File: config.mk
export PLATFORM = ihp-sg13g2
export DESIGN_NAME = out_stream_sched
export DESIGN_NICKNAME = d
export VERILOG_FILES = /design/src/rtl/out_stream_sched.sv
export SDC_FILE = /design/constraint.sdc
export NUM_CORES = 1
export LEC_CHECK = 0
export BUFFER_PORTS_ARGS = -buffer_cell sg13g2_buf_1
export CORE_AREA = 20 20 433 436
export DETAILED_ROUTE_END_ITERATION = 12
export DIE_AREA = 0 0 453 456
export SYNTH_ARGS = -nofsm -noshare
export SYNTH_HDL_FRONTEND = slang
export SYNTH_SLANG_ARGS = --single-unit
File: constraint.sdc
create_clock -name clk -period 4.75 [get_ports clk]
set_input_delay 0.475 -clock clk [delete_from_list [all_inputs] [get_ports clk]]
set_output_delay 0.475 -clock clk [all_outputs]
set_load 0.02 [all_outputs]
File: src/rtl/out_stream_sched.sv
// rtl/out_stream_sched.sv - layer sequencer for the output buffer
// Gives one result engine write ownership, then drains the buffer to the DMA stream.
module out_stream_sched #(
   parameter int DATA_WIDTH = 256,
   parameter int CNT_WIDTH  = 17
) (
   input  logic                  clk,
   input  logic                  rst,
   input  logic                  Start,
   input  logic [CNT_WIDTH-1:0]  Cfg_Beats,
   input  logic                  Cfg_Src,
   input  logic [DATA_WIDTH-1:0] S0_Data,
   input  logic                  S0_Valid,
   output logic                  S0_Ready,
   input  logic [DATA_WIDTH-1:0] S1_Data,
   input  logic                  S1_Valid,
   output logic                  S1_Ready,
   output logic [DATA_WIDTH-1:0] B_Data,
   output logic                  B_Valid,
   input  logic                  B_Ready,
   output logic                  B_Last,
   input  logic [DATA_WIDTH-1:0] R_Data,
   input  logic                  R_Valid,
   output logic                  R_Ready,
   output logic [DATA_WIDTH-1:0] M_Data,
   output logic                  M_Valid,
   input  logic                  M_Ready,
   output logic                  M_Last,
   output logic                  Busy,
   output logic                  Done,
   output logic                  Err
);

   typedef enum logic [2:0] {
      S_IDLE, S_FILL, S_FLUSH, S_WAIT, S_DRAIN, S_DONE
   } state_t;

   // Largest legal layer is 2**(CNT_WIDTH-1) beats, i.e. only the top bit set.
   localparam logic [CNT_WIDTH-1:0] MAX_BEATS = {1'b1, {(CNT_WIDTH-1){1'b0}}};
   localparam logic [CNT_WIDTH-1:0] ONE       = {{(CNT_WIDTH-1){1'b0}}, 1'b1};

   state_t                 state_q, state_d;
   logic [CNT_WIDTH-1:0]   beats_q, beats_d;
   logic                   src_q, src_d;
   logic [CNT_WIDTH-1:0]   wr_cnt_q, wr_cnt_d;
   logic [CNT_WIDTH-1:0]   rd_cnt_q, rd_cnt_d;
   logic                   err_q, err_d;

   logic                   cfg_ok;
   logic [CNT_WIDTH-1:0]   last_idx;
   logic                   wr_fire;

   assign cfg_ok   = (Cfg_Beats != '0) && (Cfg_Beats <= MAX_BEATS);
   assign last_idx = beats_q - ONE;
   assign Busy     = (state_q != S_IDLE);
   assign Err      = err_q;

   always_comb begin
      state_d  = state_q;
      beats_d  = beats_q;
      src_d    = src_q;
      wr_cnt_d = wr_cnt_q;
      rd_cnt_d = rd_cnt_q;
      err_d    = Start && !((state_q == S_IDLE) && cfg_ok);
      wr_fire  = 1'b0;
      B_Data   = '0;
      B_Valid  = 1'b0;
      B_Last   = 1'b0;
      S0_Ready = 1'b0;
      S1_Ready = 1'b0;
      R_Ready  = 1'b0;
      M_Data   = '0;
      M_Valid  = 1'b0;
      M_Last   = 1'b0;
      Done     = 1'b0;

      case (state_q)
         S_IDLE: begin
            if (Start && cfg_ok) begin
               beats_d  = Cfg_Beats;
               src_d    = Cfg_Src;
               wr_cnt_d = '0;
               rd_cnt_d = '0;
               state_d  = S_FILL;
            end
         end
         S_FILL: begin
            B_Data   = src_q ? S1_Data  : S0_Data;
            B_Valid  = src_q ? S1_Valid : S0_Valid;
            S0_Ready = !src_q && B_Ready;
            S1_Ready = src_q && B_Ready;
            wr_fire  = (src_q ? S1_Valid : S0_Valid) && B_Ready;
            if (wr_fire) begin
               wr_cnt_d = wr_cnt_q + ONE;
               if (wr_cnt_q == last_idx) state_d = S_FLUSH;
            end
         end
         S_FLUSH: begin
            B_Last  = 1'b1;
            state_d = S_WAIT;
         end
         // The buffer registers its drain start, so wait for data to actually appear.
         S_WAIT: begin
            if (R_Valid) state_d = S_DRAIN;
         end
         S_DRAIN: begin
            M_Data  = R_Data;
            M_Valid = R_Valid;
            R_Ready = M_Ready;
            M_Last  = R_Valid && (rd_cnt_q == last_idx);
            if (R_Valid && M_Ready) begin
               rd_cnt_d = rd_cnt_q + ONE;
               if (rd_cnt_q == last_idx) state_d = S_DONE;
            end
         end
         S_DONE: begin
            Done    = 1'b1;
            state_d = S_IDLE;
         end
         default: state_d = S_IDLE;
      endcase
   end

   always_ff @(posedge clk) begin
      if (rst) begin
         state_q  <= S_IDLE;
         beats_q  <= '0;
         src_q    <= 1'b0;
         wr_cnt_q <= '0;
         rd_cnt_q <= '0;
         err_q    <= 1'b0;
      end else begin
         state_q  <= state_d;
         beats_q  <= beats_d;
         src_q    <= src_d;
         wr_cnt_q <= wr_cnt_d;
         rd_cnt_q <= rd_cnt_d;
         err_q    <= err_d;
      end
   end

endmodule

==> results of run 1 <==
layer usage:
layer	vias up	part of all wire, %	routed length [µm]
Metal1	8123	-	-
Metal2	8666	40	74520
Metal3	1147	51	93500
Metal4	250	6.4	11850
Metal5	-	2.8	5258
where the power goes:
part | switching (mW) | total [mW] | internal, mW
Clock | 0.139 | 0.423 | 0.275
Sequential | 0.0156 | 0.673 | 0.657
Combinational | 0.895 | 1.32 | 0.420
synth_stat cells:
cell      instances
a221oi_1          4
or2_1             4
mux2_2            1
and2_1          270
buf_8             8
inv_1            19
a21oi_2           2
nand3b_1          6
a21oi_1         288
mux2_1            8
buf_1           168
and3_1           11
nand2_2           1
buf_4             9
and4_1            8
nor4_2            3
dfrbpq_1         56
nor3_2            1
or4_1             4
nor3_1           16
nand2_1          55
or3_1             4
nor2_1          304
nand2b_1         15
buf_2             5
nand4_1          17
xnor2_1          33
nand3_1          23
buf_16            2
a21o_1            7
o21ai_1          10
tiehi             1
nor2b_1         272
nor4_1           11
xor2_1           21
a22oi_1          10
worst max-delay path, cell delays in order, from the launching register on:
cell and delay (ns):
dfrbpq_1 0.18, buf_1 0.14, nor2b_1 0.16, nand2b_1 0.61, buf_1 0.27, buf_1 0.14
buf_1 0.14, buf_1 0.23, nor2_1 0.17, buf_1 0.17
state kept, by name, indices dropped and copies added (netlist names):
name / cells
rd_cnt_q: 17
Err: 1
src_q: 1
wr_cnt_q: 17
state_q: 3
beats_q: 17
final cells by class:
| cell class | instances | area (µm²) |
|---|---|---|
| fillers | 12880 | 142600 |
| multi-input cells | 1409 | 12820 |
| repair buffers | 1507 | 10940 |
| flip-flops and latches | 56 | 2743 |
| clock buffers | 9 | 408.2 |
| tie cells | 56 | 406.4 |
| inverters | 19 | 103.4 |
| diodes | 16 | 87.09 |
final timing paths:
| path | end | slack [ns] | cells after the start |
|---|---|---|---|
| worst max-delay path | B_Data[167] | 1.88 | 9 |
| worst min-delay path | beats_q[1]$_SDFFE_PP0P_ | 0.34 | 2 |
| worst max register to register | state_q[0]$_SDFFE_PP0P_ | 2.68 | 9 |
| worst min register to register | beats_q[1]$_SDFFE_PP0P_ | 0.34 | 2 |
metrics by stage:
step           hold WS [ns]  std cells  setup slack [ns]  power, mW  area, µm²
3_5_place_dp         0.3271       3047             2.006      1.976      27020
4_1_cts              0.3341       3056             1.800      2.399      27430
3_3_place_gp         0.3282       3047             2.103      1.964      27020
2_1_floorplan        0.2836       1732             2.734      1.360      17750
6_report             0.3365       3072             1.882      2.411      27510
5_1_grt              0.3474       3071             1.657      2.519      27510
cell families (layout without fill, tap and decap cells):
| logic type | after synthesis | in the layout | share of synthesized area [%] |
|---|---|---|---|
| simple gates | 1025 | 1025 | 51.21 |
| compound gates | 321 | 321 | 17.22 |
| buf+inv | 211 | 1535 | 10.25 |
| flops | 56 | 56 | 15.81 |
| xor+xnor | 54 | 54 | 4.517 |
| mux | 9 | 9 | 0.9515 |
| other cells | 1 | 72 | 0.04182 |
==> run metrics, run 1 <==
initial core utilization=10.20%; gr busiest metal=Metal2; Die ar.=0.2066 mm²; share of layout cells above drive strength 1=0.6217%; gp weighted congestion=0.9012; Peak Freq=0.3487 GHz; Synth Register Bits=56; Setup Fix Bufs, Post-CTS=0; Hold Crit Class=flop to flop; CTS resizes=0; hold-fix buffers at CTS=0; number of CTS-inserted buffers=9; Slew HR=70.37%; Final period util=60.38%; maximum VDD drop=0.007618 V; area grow syn2layout=58.55%; first-pass GRT wire length=221.3 mm; critical path class=flop to primary output; max-fanout violation count=0; CP Data Arrival Time=2.39 ns; maxcap violations=0; Root Buffer=buf_16; Vias per Instance=5.920; most common cell after layout, fill and taps aside=buf_1; Tightest Pin Transition=0.7429 ns; Synth area leader=dfrbpq_1; gr usage total=10.90%; CP startpoint kind=flop; unrepaired setup endpoints after global routing=false; Syn Inst Count=1677; Rows=109; Layout Utilization=16.18%; area of the core=0.1701 mm²; PortBufs=1315; synth unique cells=36; GR Util Metal2=20.80%; final antenna-violating net count=0; Metal3 GRT Util=20.19%; largest net degree at the start of global routing=9; worst clock skew=0.003566 ns; Clk pin slew, worst setup/hold paths=0.02 ns; GR Overflow Total=0; Synth warnings=1; drc violations=0; setup_tns=0 ns; Initial DRC Count=1440; CTS tree=built; # H-tree levels=3; die extent in y=456 µm; Synth Area per Inst=10.35 µm²; CTS max path bufs=2; CP Data Required Time=4.28 ns; Max Transition Viols Final=0; Tap Count=0; vias in the first global route=17030; Synth top area share=15.81%; LEAKAGE=8923 nW; Die Wd=453 µm; Detailed Place HPWL=176.5 mm; commonest cells after routing, fill and taps aside=buf_1 (1505), nor2_1 (304), a21oi_1 (288); Power Dens Cells=87.65 mW/mm²; worst skew pair latency=0.17 ns; Metal4 GRT Util=1.731%; initial antenna violation count=102; worst setup path startpoint=state_q[0]$_SDFFE_PP0P_; Syn Std Cell Area=0.01735 mm²; post-synthesis sequential area ratio=15.81%; top-level I/O count=1316; Worst setup EP type=primary output; WL final=185.1 mm; final hold vios=0; min Tclk post-route=2.868 ns; DR vias=18190; worst r2r src=beats_q[0]$_SDFFE_PP0P_; drt wl/cell=60.26 µm; Sink Count=56; final setup fails=0; Hold Path Origin=beats_q[1]$_SDFFE_PP0P_; Synth area leaders=dfrbpq_1 (16%), a21oi_1 (15%), nor2b_1 (14%), and2_1 (14%), nor2_1 (13%); CP Max Fanout=8; status=finished clean; DR pass1 iterations=5; nets=3852
No activity file was read; power rests on OpenSTA's default activity.
==> run 2: changes to the inputs <==
- ABC_AREA: default -> 1
- CORE_AREA: 20 20 433 436 -> 20 20 430 433
- DIE_AREA: 0 0 453 456 -> 0 0 450 453
- clock period: 4.75 -> 2.4 ns (I/O delays scaled with it)
==> run 2 against run 1 <==
Effect of this change:
- count of clock-buffer cells in the layout stayed put
- hold slack worse by 0.060 ns
- setup slack worse by 1.8 ns
- combinational power grew to 5.4 times the previous value
- sequential power is 120% higher
- non-clock buffer count is 42 higher
- critical endpoint is now M_Last
==> run metrics, run 2 <==
status=finished clean; drc violations=0 (unchanged); Power Dens Cells=323.3 mW/mm² (+270%); Metal3 GRT Util=21.35% (+1.2 points); Synth area leaders=nand2_1 (28%), dfrbpq_1 (18%), a21oi_1 (17%), nor2b_1 (16%), buf_1 (5.6%); final antenna-violating net count=0 (unchanged); Synth top area share=27.55% (+12 points); synth unique cells=29 (-19%); number of CTS-inserted buffers=9 (unchanged); critical path class=flop to primary output; first-pass GRT wire length=245.3 mm (+11%); most common cell after layout, fill and taps aside=buf_1; Layout Utilization=17.44% (+1.3 points); area of the core=0.1672 mm² (-1.7%); drt wl/cell=66.82 µm (+11%); Synth Area per Inst=9.624 µm² (-7.0%); main combinational cell family by area after synthesis=simple AND/OR/NAND/NOR gates; Final period util=96.75%; top post-synthesis cells by count=nand2_1 (586), a21oi_1 (281), nor2b_1 (265); max-fanout violation count=0 (unchanged); commonest cells after routing, fill and taps aside=buf_1 (1383), nand2_1 (580), a21oi_1 (277); Synth area leader=nand2_1; Compound-Gate Fraction of Synth Area=18.08% (+0.86 points); GR Util Metal2=28.11% (+7.3 points); worst r2r src=beats_q[1]$_SDFFE_PP0P_; Initial DRC Count=1539 (+6.9%); vias in the first global route=17150 (+0.70%); most common cell in the synthesized netlist=nand2_1; Clk pin slew, worst setup/hold paths=0.02 ns (about the same); Worst setup EP type=primary output; fraction of synthesized area in multiplexers=0% (-0.95 points); CTS max path bufs=2 (unchanged); Max Transition Viols Final=0 (unchanged); nets=3887 (+0.91%); die extent in y=453 µm (-0.66%); hold depth=2 (unchanged); CP Data Arrival Time=2.08 ns (-0.31 ns); Main synth FF type=dfrbpq_1; fill count=12620 (-2.0%); DR pass1 iterations=5 (unchanged); Detailed Place HPWL=198.5 mm (+12%); LEAKAGE=8715 nW (-2.3%); initial core utilization=9.235% (-0.97 points); initial antenna violation count=59 (-42%); Hold WS=0.2761 ns (-0.06041 ns); Slew HR=85.32% (+15 points); Synth Register Bits=56 (unchanged); area grow syn2layout=88.81%; Peak Freq=0.4307 GHz; worst clock skew=0.004416 ns (+0.0008504 ns); CTS tree=built; CP Max Fanout=5 (-3); unrepaired setup endpoints after global routing=true; Syn Std Cell Area=0.01544 mm² (-11%); Rows=108 (-0.92%); Root Buffer=buf_16; # H-tree levels=3 (unchanged); area share of and/or/nand/nor cells after synthesis=52.17% (+0.96 points); worst skew pair latency=0.17 ns (about the same); GR Overflow Total=0 (unchanged); FF-to-FF setup slack=0.14 ns (-2.54 ns); Vias per Instance=5.842 (-1.3%); gr usage total=12.57% (+1.7 points); Largest regs=beats_q: 17 flops, rd_cnt_q: 17 flops, wr_cnt_q: 17 flops; cell count of the worst reg-to-reg path=21 (+12); xor and xnor fraction of the mapped netlist area=3.291% (-1.2 points); PortBufs=1315 (unchanged); Syn Inst Count=1604 (-4.4%); final setup fails=0 (unchanged); largest net degree at the start of global routing=9 (unchanged); placed cells=3071 (+0.79%); CP Data Required Time=2.16 ns (-2.12 ns); maximum VDD drop=0.007323 V (-3.9%); Tightest Pin Transition=0.3680 ns (-0.3748 ns); Synth warnings=1 (unchanged); Sink Count=56 (unchanged); hold-fix buffers at CTS=0 (unchanged); Metal4 GRT Util=0.8381% (-0.89 points); R2R Path End=state_q[0]$_SDFFE_PP0P_; Tap Count=0 (unchanged); maxcap violations=0 (unchanged); gr busiest metal=Metal2; Hold Path Origin=rst; Hold Crit Class=input pin to flop; final hold vios=0 (unchanged); CP startpoint kind=flop; post-synthesis sequential area ratio=17.77% (+2.0 points); WL final=207.8 mm (+12%); top-level I/O count=1316 (unchanged); DR vias=18170 (-0.099%); Die Wd=450 µm (-0.66%); share of layout cells above drive strength 1=6.697% (+6.1 points); gp weighted congestion=0.7396 (-18%); Finished Layout Cells=3110 (+1.2%); min Tclk post-route=2.322 ns; Die ar.=0.2039 mm² (-1.3%); Endpoint, Worst Hold=rd_cnt_q[0]$_SDFFE_PP0P_
==> run 2: changes by cell type in the layout (fill, tap and decap cells not counted), sizes merged, moves of 9 or more <==
| cell | delta |
|---|---|
| a22oi | -10 |
| and2 | -269 |
| and3 | -9 |
| buf | +42 |
| inv | +49 |
| mux2 | -9 |
| nand2 | +533 |
| nand2b | -12 |
| nand4 | -12 |
| nor2 | -228 |
| nor3 | +26 |
| nor4 | -12 |
| o21ai | +15 |
| xor2 | -17 |
==> run 2: metal layers <==
metal / share of wire, % / routed length, µm
Metal4: 4.9 / 10240
Metal3: 48 / 98750
Metal5: 1.0 / 2167
Metal2: 47 / 96650
==> run 2: metrics by stage <==
| stage | area (µm²) | power, mW | setup TNS, ns | setup slack, ns |
|---|---|---|---|---|
| after floorplan | 15840 | 4.343 | 0 | 0.4057 |
| after global placement | 28460 | 8.455 | 0 | 0.08858 |
| after global routing | 29140 | 9.989 | -0.2525 | -0.09530 |
| after CTS | 28870 | 9.362 | 0 | 0.008367 |
| after detailed placement | 28460 | 8.512 | 0 | 0.09985 |
| final | 29150 | 9.423 | 0 | 0.07799 |
==> run 2: worst max path at each step <==
stage | startpoint | to | slack [ns]
floorplan | beats_q[0]$_SDFFE_PP0P_ | M_Last | 0.41
global placement | Cfg_Beats[0] | rd_cnt_q[16]$_SDFFE_PP0P_ | 0.09
detailed placement | Cfg_Beats[0] | rd_cnt_q[16]$_SDFFE_PP0P_ | 0.1
CTS | beats_q[1]$_SDFFE_PP0P_ | M_Last | 0.008
global route | beats_q[1]$_SDFFE_PP0P_ | M_Last | -0.1
finish | beats_q[1]$_SDFFE_PP0P_ | M_Last | 0.08
==> run 2: cells by family after synthesis <==
kind of cell	Yosys count
buf+inv	194
xor+xnor	35
simple gates	1011
other cells	1
compound gates	307
flops	56
==> run 2: report_power, final <==
part	internal (mW)	switching (mW)	total, mW
registers	1.39	0.0545	1.45
logic	2.40	4.75	7.15
clock network	0.545	0.276	0.830
total	4.34	5.08	9.42
==> run 2: final cells by class <==
class,instances,area [µm²],share of cell area [%]
antenna,19,103.4,0.3548
clock buffer,9,408.2,1.401
inverter,68,377.4,1.295
multi-input combinational,1353,11410,39.16
sequential,56,2745,9.419
tie,56,406.4,1.394
timing repair buffer,1549,13690,46.97
==> run 2: critical path, cell delays in order (launching register included) <==
cell      delay (ns)
dfrbpq_2        0.19
nor2_2          0.08
nand4_1         0.16
nor3_2          0.14
buf_8           0.11
nand4_1         0.09
buf_4           0.11
nor3_2          0.10
nand3_1         0.19
nand2_1         0.09
nand2_1         0.08
xnor2_1         0.11
nor3_2          0.10
nand3_1         0.11
buf_4           0.11
nor2b_2         0.06
buf_8           0.09
==> run 2: repair_timing <==
action / in CTS / in global routing
resized for setup: 0 / 21
setup buffers: 0 / 11
setup endpoints to repair: 0 / 9
